<file path="config.mk">
export PLATFORM = asap7
export DESIGN_NAME = im_loader
export DESIGN_NICKNAME = d
export VERILOG_FILES = /design/src/rtl/im_loader.sv
export SDC_FILE = /design/constraint.sdc
export NUM_CORES = 1
export LEC_CHECK = 0
export BUFFER_PORTS_ARGS = -buffer_cell BUFx2_ASAP7_75t_R
export CAP_MARGIN = 20
export CORE_MARGIN = 1
export CORE_UTILIZATION = 58
export CORNER = TC
export CTS_BUF_LIST = BUFx2_ASAP7_75t_R BUFx4_ASAP7_75t_R BUFx8_ASAP7_75t_R
export CTS_CLUSTER_DIAMETER = 25
export DETAILED_ROUTE_END_ITERATION = 10
export PLACE_DENSITY = 0.85
export SLEW_MARGIN = 30
export SYNTH_ARGS = -nofsm -noshare
export SYNTH_HDL_FRONTEND = slang
export SYNTH_SLANG_ARGS = --single-unit
</file>
<file path="constraint.sdc">
# times in ps, capacitances in fF
create_clock -name clk -period 430 [get_ports clk]
set_clock_uncertainty 15 [all_clocks]
set_input_delay 21.5 -clock clk [delete_from_list [all_inputs] [get_ports clk]]
set_output_delay 21.5 -clock clk [all_outputs]
set_load 0.5 [all_outputs]
</file>
<file path="src/rtl/im_loader.sv">
// im_loader: program loader for the writable instruction store.
//
// Accepts a byte-serial program stream on a valid/ready handshake, packs bytes big-endian into
// 32-bit words and issues one write strobe per word at consecutive word addresses from 0. The
// processor is held in reset (cpu_hold) for the whole load.
//
// Ports:
//   clk, reset   clock; asynchronous active-high reset
//   start        begin a load (sampled only while idle)
//   len_words    words to load; clamped to 2^ADDR_W
//   byte_valid   byte_data holds a valid byte this cycle
//   byte_data    program byte, most-significant byte of each word first
//   byte_ready   loader accepts a byte this cycle
//   we           instruction-memory write strobe, one cycle per word
//   waddr        word address of the write
//   wdata        assembled word of the write
//   busy         load in progress
//   cpu_hold     hold processor in reset (same as busy)
//   done         last load completed; cleared when the next start is accepted
//   checksum     XOR of every word written in the current/last load
module im_loader #(
  parameter int unsigned ADDR_W = 8
) (
  input  logic              clk,
  input  logic              reset,
  input  logic              start,
  input  logic [ADDR_W:0]   len_words,
  input  logic              byte_valid,
  input  logic [7:0]        byte_data,
  output logic              byte_ready,
  output logic              we,
  output logic [ADDR_W-1:0] waddr,
  output logic [31:0]       wdata,
  output logic              busy,
  output logic              cpu_hold,
  output logic              done,
  output logic [31:0]       checksum
);

  typedef enum logic [1:0] {
    StIdle,
    StRecv,
    StWrite,
    StDone
  } state_e;

  state_e            state_q;
  logic [ADDR_W:0]   len_q;
  logic [ADDR_W:0]   idx_q;       // one bit wider than waddr so a full-capacity load can finish
  logic [1:0]        cnt_q;       // bytes received for the current word
  logic [31:0]       wdata_q;
  logic [31:0]       checksum_q;
  logic              we_q;
  logic              busy_q;
  logic              done_q;

  logic [ADDR_W:0]   max_len;
  logic [ADDR_W:0]   len_clamped;
  logic [ADDR_W:0]   len_one;

  assign max_len     = {1'b1, {ADDR_W{1'b0}}};
  assign len_one     = {{ADDR_W{1'b0}}, 1'b1};
  assign len_clamped = (len_words > max_len) ? max_len : len_words;

  always_ff @(posedge clk or posedge reset) begin
    if (reset) begin
      state_q    <= StIdle;
      len_q      <= '0;
      idx_q      <= '0;
      cnt_q      <= '0;
      wdata_q    <= '0;
      checksum_q <= '0;
      we_q       <= 1'b0;
      busy_q     <= 1'b0;
      done_q     <= 1'b0;
    end else begin
      we_q <= 1'b0;
      unique case (state_q)
        StIdle: begin
          if (start) begin
            done_q     <= 1'b0;
            checksum_q <= '0;
            idx_q      <= '0;
            cnt_q      <= '0;
            len_q      <= len_clamped;
            busy_q     <= 1'b1;
            state_q    <= (len_clamped == '0) ? StDone : StRecv;
          end
        end
        StRecv: begin
          if (byte_valid) begin
            wdata_q <= {wdata_q[23:0], byte_data};
            cnt_q   <= cnt_q + 2'd1;
            if (cnt_q == 2'd3) begin
              // Fourth byte completes the word; strobe is raised together with WRITE.
              we_q    <= 1'b1;
              state_q <= StWrite;
            end
          end
        end
        StWrite: begin
          checksum_q <= checksum_q ^ wdata_q;
          if (idx_q == len_q - len_one) begin
            state_q <= StDone;
          end else begin
            idx_q   <= idx_q + len_one;
            cnt_q   <= '0;
            state_q <= StRecv;
          end
        end
        StDone: begin
          busy_q  <= 1'b0;
          done_q  <= 1'b1;
          state_q <= StIdle;
        end
        default: state_q <= StIdle;
      endcase
    end
  end

  // Ready depends on the state register only, never on byte_valid.
  assign byte_ready = (state_q == StRecv);
  assign we         = we_q;
  assign waddr      = idx_q[ADDR_W-1:0];
  assign wdata      = wdata_q;
  assign busy       = busy_q;
  assign cpu_hold   = busy_q;
  assign done       = done_q;
  assign checksum   = checksum_q;

endmodule

</file>
* Word level (Yosys, flattened, before mapping)
Cells that the tools add are included.
** Word-level totals
- Bits in registers :: 89
- Latch bits :: 0
- Memory bits (writable) :: 0
- Bits in read-only memories :: 0
- Input port bits :: 21
- Word-level logic and storage cells :: 58
- Memories :: 0
** Cells by class
- $add $sub $neg :: 3
- Multipliers :: 0
- Divide/modulo/power cells :: 0
- Order comparisons :: 1
- Eq/ne operators :: 9
- Shifts and indexed selects :: 0
- Mux-type cells :: 23
- Bitwise logic cells :: 1
- Reductions and logical operators :: 12
** Operator list (number)
- 32-bit one-hot mux with 2 select lines :: 1
- 32-bit two-way mux :: 1
- 32-bit bitwise XOR :: 1
- 9-bit two-way mux :: 3
- 9-bit one-hot mux with 2 select lines :: 1
- 2-bit two-way mux :: 8
- 9-bit by 1-bit adder with 9-bit output, second input constant :: 1
- 9-bit == test :: 1
- 9-bit > comparator, second input constant :: 1
- 9-bit zero test :: 1
- 9-bit by 1-bit subtractor with 9-bit output, second input constant :: 1
- 2-bit one-hot mux with 4 select lines :: 1
- 2-bit AND reduction :: 4
- 2-bit == test, second input constant :: 3
- 2-bit inequality test, second input constant :: 3
- 2-bit one-hot mux with 3 select lines :: 1
- 3-bit AND reduction :: 2
- 1-bit two-way mux :: 5
- 1-bit one-hot mux with 2 select lines :: 2
- 4-bit AND reduction :: 1
- 2-bit nonzero test :: 2
- 3-bit nonzero test :: 1
- 2-bit by 1-bit adder with 2-bit output, second input constant :: 1
- 2-bit by 1-bit == test with 1-bit output, second input constant :: 1
- 2 further kinds :: 2

* Depth between registers and ports, before layout
Gate-level depths: netlist (run 1).
- Depth after elaboration :: 6
- Gate-level depth with buffers :: 8

* Worst setup path before layout (run 1)
No wires, ideal clock.
- Kind :: reg2reg
- Start point :: register len_q[1]
- End point :: register cnt_q[1]
- Data arrival time :: 294.0 ps
- Data required time :: 388.0 ps
- Slack :: 94.0 ps
- Cell stages (with the launch flop) :: 8
- Buffers on the path :: 0
- Period minus slack after synthesis :: 336.0 ps
- Path through :: DFFASRHQNx1 > AND4x2 > XNOR2x2 > OR3x1 > AO22x2 > OR2x4 > OA211x2 > OAI22x1
** On the way
- Word-level cells in the longest chain between the ends :: 4
** RTL lines
- start: declaration :: line 48 : logic [ADDR_W:0] len_q;
- start signal: assignment :: line 85 : len_q <= len_clamped;
- 9-bit by 1-bit subtractor with 9-bit output :: line 103 : if (idx_q == len_q - len_one) begin
- 9-bit == test :: line 103
- 2-bit inequality test (no source line)
- 4-bit AND reduction (no source line)
- end signal: assignment :: line 93 : cnt_q <= cnt_q + 2'd1;
- end: declaration :: line 50 : logic [1:0] cnt_q;
Every way passes these cells.
A chain may end at the register's enable or synchronous reset.

* Worst setup path after layout (run 1)
- Start point :: register len_q[1]
- End point :: register idx_q[3]
** On the way
- Word-level cells in the longest chain between the ends :: 4
** RTL lines
- 9-bit by 1-bit subtractor with 9-bit output :: line 103
- 9-bit == test :: line 103
- 2-bit inequality test (no source line)
- 3-bit AND reduction (no source line)
- end signal: assignment :: line 106 : idx_q <= idx_q + len_one;
- end: declaration :: line 49 : logic [ADDR_W:0] idx_q;
Every way passes these cells.

==> results.md, run 1 <==
- Register area: 33.7 um2
- FF-to-FF setup slack: 70 ps
- H-tree levels: 3
- Yosys top cell area share: 0.501
- Routed WL per cell: 1.85 um
- Required time worst endpoint: between 400 and 500 ps
- Max-slew violations: 0
- Crit path launch type: register
- Compound-Gate Fraction of Synth Area: 0.168
- Arrival time at the worst endpoint: 407 ps
- Asr flop ratio synth: 1.00
- Final layout net count: 718
- CTS tree: done
- Register area share after synthesis: 0.501
- Maximum VDD drop: between 5 and 6 mV
- Die width: roughly 13 um
- Filler Cell Count: around 560
- Clock sinks: 89
- Tmin final: 360 ps
- Standard-cell rows: 39
- Setup_tns: 0 ps
- Top-count cell post-synth: INVx1
- Fraction of layout cells with a size suffix above 1: 0.335
- Synthesis-stage register bit count: 89
- Multi-input gate area: 26.9 um2
- Post-synth top area cell: DFFASRHQNx1
- Commonest cells post-synth: 90 x INVx1, 89 x DFFASRHQNx1, 45 x AO21x1
- Core region area: 113 um2
- Port buffer count: just under 100
- Routed via count: between 5000 and 6000
- Die ar.: ~160 um2
- Post-route DRC: 0
- Vias in the first global route: a little under 5000
- Syn Std Cell Area: 67.4 um2
- CP max FO: 12
- Cell count after synthesis: 487
- RSZ-0062 raised after global routing: false
- Drt via density: 6.61
- Avg Synthesized Cell Area: roughly 0.14 um2
- # resized after CTS: 0
- Setup Fix Bufs, Post-CTS: 0
- Max-cap violations: 0
- Clock Path Buffers: 2
- Layout area overhead: 23.6%
- WL final: roughly 1.4 mm
- DRT Pass-1 Iters: 4
- Total number of yosys warnings: 1
- Crit Path Class: reg2reg
- Worst reg-to-reg path cell count: 7
- Cells after DPL: 722
- Non-filler cells, final: 779
- # diodes: 0
- Clock Pin Slew Worst Setup and Hold Paths: 26 ps
- Most used flip-flop cell after synthesis: DFFASRHQNx1
- Slew margin rel.: 0.511
- Total GRT Usage: 0.110
- Largest family of logic cells by synthesized area: simple AND/OR/NAND/NOR gates
- Unique cell type count in the Yosys netlist: 35
- HP Class: in2reg
- Slew @ Worst Pin: 157 ps
- CP endpoint: idx_q[3]
- Status: finished, final reports clean
- Routed Antenna Nets: 0
- Ports: 98
- Post-synthesis simple-gate area fraction: 0.210
- Top cells by area, synth: DFFASRHQNx1 50%, OA21x2 6.2%, AO21x1 5.8%, INVx1 5.8%, OR3x1 5.3%
- WL M4: 185 um
- Total grt overflow: 0
- Fmax: 2770 MHz
- Wl on M2: between 400 and 500 um
- Dpl hpwl: about 990 um
- Die Span Y: 12.8 um
- XOR/XNOR share of the synthesized area: 0.0216
- Setup violators final: 0
- Initial Utilization: 0.596
- Global-route wire length before repair: 2.34 mm
- CTS buffer count: 9
- Largest net degree at the start of global routing: 90
- Adder-Cell Fraction of Synth Area: 0
- Leak: around 59 nW
- Root Buffer: BUFx4
- Worst R2R End: idx_q[3]
- Length of routed M3 wiring: between 700 and 800 um
- Power Dens Cells: between 10000 and 15000 nW/um2
- Post-CTS Hold Buffers: 38
- Reg-to-Reg Start: len_q[1]
- Final period util: 0.838
- Worst-Skew Late Latency: 64 ps
- Worst setup startpoint: len_q[1]
- Final GP Congestion: 0.539
- Initial DRC count: 249
- Crit. End Element: register
- Hold Vio Cnt, Final: 0
## placed cells by master (no fill, tap or decap), types with 2 or more instances in the layout
cell           n
AO22x2         2
BUFx3          3
INVx2          2
BUFx2        138
OAI21x1        6
OR4x1          5
OA21x2        41
AND4x2         3
AO32x1         3
AO21x1        45
BUFx16f        2
XNOR2x2        5
AND2x2         5
DFFASRHQNx1   89
OR2x2         12
NAND3x1        4
INVx4          2
AOI21x1        4
NAND2x1       35
NOR2x1         7
TIEHIx1       89
AND3x1        40
INVx3          2
XOR2x2         3
OR3x1         41
BUFx4          9
INVx1         89
OAI22x1        6
## per-stage QoR
| stage | total power, W | setup slack [ps] | cell area [um2] | util | hold WS, ps |
|---|---|---|---|---|---|
| after global routing | 0.00116 | 63.0 | 83.3 | 0.736 | 1.50 |
| after detailed placement | 0.000985 | 75.1 | 78.4 | 0.692 | 38.4 |
| final | 0.00112 | 69.6 | 83.3 | 0.736 | 2.95 |
| after global placement | 0.000971 | 81.1 | 78.3 | 0.692 | 36.9 |
| after CTS | 0.00112 | 73.3 | 82.5 | 0.729 | 1.31 |
| after floorplan | 0.000857 | 94.0 | 71.2 | - | 17.2 |
## state kept, by name, summed over array words and instances (netlist names)
register	count
len_q	9
we	1
busy	1
idx_q	9
cnt_q	2
state_q	2
checksum	32
done	1
wdata	32
## per-layer routing
| layer | up-vias | share of wire | GRT usage |
|---|---|---|---|
| M1 | 1899 | - | - |
| M2 | 2780 | 0.32 | 0.244 |
| M3 | 410 | 0.51 | 0.225 |
| M4 | 58 | 0.13 | 0.0362 |
| M5 | 0 | 0.033 | 0.0339 |
| M6 | 0 | 0 | 0 |
| M7 | - | 0 | 0 |
## final cells by class
class | instances | share of cell area
clock buffers | 10 | 0.0119
clock inverters | 5 | 0.00473
inverters | 91 | 0.0485
multi-input cells | 274 | 0.323
flip-flops and latches | 89 | 0.405
well taps | 78 | 0.0273
tie cells | 89 | 0.0467
repair buffers | 143 | 0.133
## how the worst min path moves through the flow
stage | start | endpoint | slack [ps] | cells after the start
floorplan | len_words[8] | len_q[8] | 17 | 1
global placement | len_words[8] | len_q[8] | 37 | 2
detailed placement | len_words[8] | len_q[8] | 38 | 2
CTS | len_words[6] | state_q[1] | 1 | 5
global route | reset | checksum[20] | 2 | 5
finish | start | state_q[1] | 3 | 5
## report_power, final
group          internal [W]  switching (W)
Combinational      0.000285       0.000259
Clock             0.0000452      0.0000824
Sequential         0.000360      0.0000854
Total              0.000691       0.000427
## cells by family (layout without fill, tap and decap cells)
group | Yosys count | in the layout
buf+inv | 123 | 249
compound gates | 110 | 110
simple gates | 155 | 155
flops | 89 | 89
xor+xnor | 9 | 9
other cells | 1 | 89
## critical path, stage by stage (launching register included)
cell	delay, ps
DFFASRHQNx1	76
AND4x2	53
XNOR2x2	39
OR3x1	30
AO22x2	28
OA21x2	46
AND2x2	39
AO32x1	32
Note: power is estimated with default switching activity, not from simulation.
==> run 2, diff against run 1 <==
Settings changed: CORE_UTILIZATION 58 to 52, PLACE_DENSITY 0.85 to 0.8.
Clock period 430 ps to 315 ps, I/O delays scaled along.
==> run 2 against run 1 <==
Compared with the run above:
- the flow now finishes with violations (negative setup slack)
- worst setup slack lost 89 ps
- cell area is 4.7% higher
- count of clock-buffer cells in the layout decreased by 1
- worst hold slack gained 0.44 ps
- die area up 9.7%
- routed wire length rose by 2.8%
- global-route usage is 0.73 points lower
- largest power group unchanged
==> results.md, run 2 (synthesis gave the netlist of run 1 again) <==
- Critical path's top delay family: compound AO/OA/AOI/OAI gates
- Crit. End Element: register
- Clock Pin Slew Worst Setup and Hold Paths: 29 ps
- Leak: about 64 nW
- Root Buffer: BUFx4
- Ports: 98
- Routed WL per cell: 1.79 um
- HP Class: in2reg
- Register area: 33.7 um2
- Post-route DRC: 0
- Hold path start: byte_data[0]
- Arrival time at the worst endpoint: between 300 and 400 ps
- Total grt overflow: 0
- Clock Path Buffers: 2
- Worst slack at placement: -17.0 ps
- Vias in the first global route: 5065
- Worst reg-to-reg path cell count: 8
- Die ar.: 179 um2
- Global-route wire length before repair: 2.38 mm
- Clock sinks: 89
- Crit Path Class: reg2reg
- Most frequent cells in the layout: 152 x BUFx2, 89 x INVx1, 89 x DFFASRHQNx1, 89 x TIEHIx1, 45 x AO21x1
- Total GRT Usage: 0.102
- Hold path endpoint: wdata[0]
- Port buffer count: 97
- Commonest non-fill, non-tap cell in the layout: BUFx2
- Setup violators final: 10
- Dpl hpwl: 1.03 mm
- H-tree levels: 3
- Required time worst endpoint: 348 ps
- Slew @ Worst Pin: 147 ps
- Max-slew violations: 0
- Standard-cell rows: 41
- Multi-input gate area: approximately 27 um2
- CP Buf/Inv Count: 1
- Slew margin rel.: 0.539
- Layout area overhead: 29.4%
- Largest net degree at the start of global routing: 58
- Final layout net count: 759
- Initial Utilization: 0.537
- Worst-Skew Late Latency: 66 ps
- Maximum VDD drop: 5.27 mV
- Core region area: 126 um2
- Status: finished with violations
- CP max FO: 7
- Crit path launch type: register
- Initial DRC count: roughly 140
- Filler Cell Count: approximately 660
- WHS Path Cells: 5
- RSZ-0062 raised after global routing: true
- # diodes: 0
- Drt via density: 6.47
- Worst R2R End: idx_q[1]
- DRT Pass-1 Iters: 3
- Max-cap violations: 0
- Tmin final: 335 ps
- Routed Antenna Nets: 0
- CP max stage cell: DFFASRHQNx1
- Hold Vio Cnt, Final: 0
- Fraction of layout cells with a size suffix above 1: 0.373
- Setup ws final: -19.9 ps
- Fmax: 2990 MHz
- Final period util: 1.06
- CTS tree: done
- Die Span Y: 13.4 um
- Reg-to-Reg Start: len_q[3]
- Setup_tns: -138 ps
- CP max stage delay: 68 ps
- Die width: 13.4 um
- Violations in the final reports: negative setup slack
- WL final: 1.48 mm
- Routed via count: ~5300
- # resized after CTS: 0
- CTS buffer count: 9
- Crit path cell chain: AND4x2 > XNOR2x2 > OR3x1 > AO22x2 > OA21x2 > BUFx6f > OAI21x1 > AO32x1
- FF-to-FF setup slack: -20 ps
- Final GP Congestion: 0.562
- Tot Pwr: 0.00160 W
- Power Dens Cells: 18300 nW/um2
[run 2: tightest hold or removal path, cell delays in order]
cell,delay [ps]
BUFx2,15
BUFx2,17
BUFx2,17
OR2x2,22
OA21x2,16
[run 2: final cells by class]
cell class                      instances  share of cell area
Sequential cell                        89               0.387
Clock buffer                            9              0.0105
Tap cell                               82              0.0274
Timing Repair Buffer                  184               0.163
Clock inverter                          7              0.0122
Inverter                               91              0.0462
Multi-Input combinational cell        274               0.310
Tie cell                               89              0.0446
[run 2: worst max-delay path by stage]
| stage | slack [ps] | cells after the start | to | startpoint |
|---|---|---|---|---|
| floorplan | -14 | 7 | cnt_q[1] | len_q[1] |
| global placement | -12 | 8 | idx_q[1] | len_q[3] |
| detailed placement | -17 | 8 | idx_q[1] | len_q[3] |
| CTS | -21 | 8 | idx_q[1] | len_q[3] |
| global route | -32 | 9 | idx_q[1] | len_q[3] |
| finish | -20 | 8 | idx_q[1] | len_q[3] |
[run 2: layer usage]
layer | wire length [um] | track usage | vias to the layer above
M7 | 0 | 0 | -
M4 | 160 | 0.0310 | 72
M2 | 507 | 0.229 | 2903
M5 | 64 | 0.0377 | 0
M6 | 0 | 0 | 0
M1 | - | - | 1982
M3 | 749 | 0.206 | 380
[run 2: power breakdown]
part           switching (W)  internal [W]
registers           0.000104      0.000492
logic               0.000376      0.000434
clock network       0.000126     0.0000642
[run 2: per-stage QoR]
step / hold slack [ps] / utilization / instances / cell area, um2
2_1_floorplan: 11.4 / - / 575 / 71.3
3_3_place_gp: 25.4 / 0.646 / 753 / 81.1
3_5_place_dp: 27.0 / 0.646 / 753 / 81.1
4_1_cts: 0.0584 / 0.690 / 818 / 86.7
5_1_grt: 0.236 / 0.695 / 825 / 87.2
6_report: 3.39 / 0.695 / 825 / 87.2
[run 2: repair_timing]
action	in CTS	in global routing
endpoints found under the setup margin	10	10
pin swaps	2	2
hold buffers	49	6
endpoints found under the hold margin	58	18
setup buffers	0	1
==> run 3, diff against run 2 <==
Settings changed: TNS_END_PERCENT from default to 20.
==> run 3 against run 2 <==
Compared with the run above:
- the run still ends with negative setup slack unresolved
- clock power down 5%
- count of clock-buffer cells in the layout unchanged
- flip-flop and latch count unchanged
- highest routed layer unchanged
- final cell count down 0.85%
- combinational power down 1%
- first-iteration DRC count up 13%
- sequential power about the same
- non-clock buffer count down 8
- register-to-register slack better by 2 ps
- critical path type unchanged
- maximum frequency up 0.59%
- worst setup slack better by 2.0 ps
- routed wire length up 1.4%
==> results.md, run 3 (synthesis gave the netlist of run 1 again) <==
- Status: finished with violations
- Violations in the final reports: negative setup slack
- Tmin final: 333 ps
- Routed Antenna Nets: 0
- Most frequent cells in the layout: 145 x BUFx2, 89 x INVx1, 89 x DFFASRHQNx1, 89 x TIEHIx1, 45 x AO21x1
- Tot Pwr: 0.00158 W
- Die Span Y: 13.4 um
- CP max FO: 5
- Area after DPL: 80.9 um2
- Port buffer count: 97
- Final layout net count: between 700 and 800
- Non-filler cells, final: between 800 and 900
- Required time worst endpoint: 347 ps
- Slew @ Worst Pin: approximately 160 ps
- Fmax: 3000 MHz
- Final GP Congestion: approximately 0.56
- Routed WL per cell: roughly 1.8 um
- Largest net degree at the start of global routing: 57
- Fin area: 86.1 um2
- Global-route wire length before repair: 2.39 mm
- RSZ-0062 raised after global routing: true
- Length of routed M3 wiring: 771 um
- Final period util: 1.06
- Vias in the first global route: slightly above 5000
- Dpl hpwl: 1.04 mm
- Die width: between 10 and 15 um
- Top Layer Used: M5
- Initial Utilization: 0.537
- Setup violators final: 11
- CTS tree: done
- Die ar.: 179 um2
- H-tree levels: 3
- Drt via density: 6.47
- Maximum VDD drop: 5.44 mV
- Leak: 63.6 nW
- Ports: 98
- Total GRT Usage: 0.103
- Core region area: between 100 and 150 um2
- Slew margin rel.: 0.500
- WL final: 1.50 mm
- HP Class: in2async
- Worst slack at placement: -23.2 ps
- Setup ws final: -17.9 ps
- Max-cap violations: 0
- Arrival time at the worst endpoint: 365 ps
- Crit. End Element: register
- Clock Pin Slew Worst Setup and Hold Paths: 29 ps
- Power Dens Cells: roughly 18000 nW/um2
- Standard-cell rows: 41
- WL M4: 150 um
- Crit Path Class: reg2reg
- Layout area overhead: 27.8%
- Routed via count: 5295
- Root Buffer: BUFx4
- # diodes: 0
- Crit path launch type: register
- CTS buffer count: 9
- Post-route DRC: 0
- Fraction of layout cells with a size suffix above 1: 0.367
- Clock sinks: 89
- Clock Path Buffers: 2
- Commonest non-fill, non-tap cell in the layout: BUFx2
- Wl on M2: 516 um
- DRT Pass-1 Iters: 4
- Initial DRC count: 162
- Worst-Skew Late Latency: 65 ps
- Min Hold Slack: 2.54 ps
- Cells after DPL: 752
- Max-slew violations: 0
- Total grt overflow: 0
- Hold Vio Cnt, Final: 0
run 3: cell types whose count changed in the layout (fill, tap and decap cells not counted):
cell / delta
CKINVDCx5p33: -1
OA21x2: +1
INVx3: -3
BUFx6f: -1
INVx6: +1
CKINVDCx6p67: -1
BUFx2: -7
INVx2: +3
INVx4: +1
run 3: timing repair:
action                                  in CTS  in global routing
hold endpoints to repair                    59                  2
gates resized for setup                      2                  0
pin swaps                                    7                  4
endpoints found under the setup margin      11                 11
hold buffers                                46                  2
cloned                                       1                  0
setup buffers                                1                  0
run 3: layout make-up:
cell class              count  area [um2]
clock buffers               9       0.919
repair buffers            176        13.5
well taps                  82        2.39
flip-flops and latches     89        33.7
multi-input cells         275        27.1
clock inverters             7       0.554
tie cells                  89        3.89
inverters                  91        4.02
fillers                   659        39.4
run 3: worst max-delay path: stages, from the launching register on:
cell and delay [ps]:
DFFASRHQNx1 70, AND4x2 47, XNOR2x2 37, OR3x1 28, AO22x2 31, OA21x2 32, BUFx3 23, OAI21x1 7
AO22x2 24
run 3: metal layers:
| metal | global-route usage | vias to the layer above |
|---|---|---|
| M7 | 0 | - |
| M6 | 0 | 0 |
| M5 | 0.0377 | 0 |
| M4 | 0.0247 | 70 |
| M3 | 0.221 | 356 |
| M2 | 0.223 | 2900 |
| M1 | - | 1969 |
run 3: path summary, 6_finish.rpt:
path	slack [ps]	from	end	depth (start not counted)
worst max-delay path	-18	len_q[3]	idx_q[2]	8
worst min-delay path	3	reset	wdata[17]	5
worst max register to register	-18	len_q[3]	idx_q[2]	8
worst min register to register	44	done	done	1
max in group asynchronous	223	reset	wdata[8]	5
min in group clk	3	byte_data[0]	wdata[0]	5
run 3: stage by stage:
step,utilization,TNS [ps]
floorplan,-,-85.3
detailed placement,0.644,-150
global placement,0.644,-84.2
finish,0.686,-139
global route,0.686,-239
CTS,0.685,-114
run 3: report_power, final:
| group | internal (W) | switching, W |
|---|---|---|
| sequential | 0.000492 | 0.000107 |
| combinational | 0.000425 | 0.000374 |
| clock | 0.0000610 | 0.000120 |
| total | 0.000977 | 0.000601 |
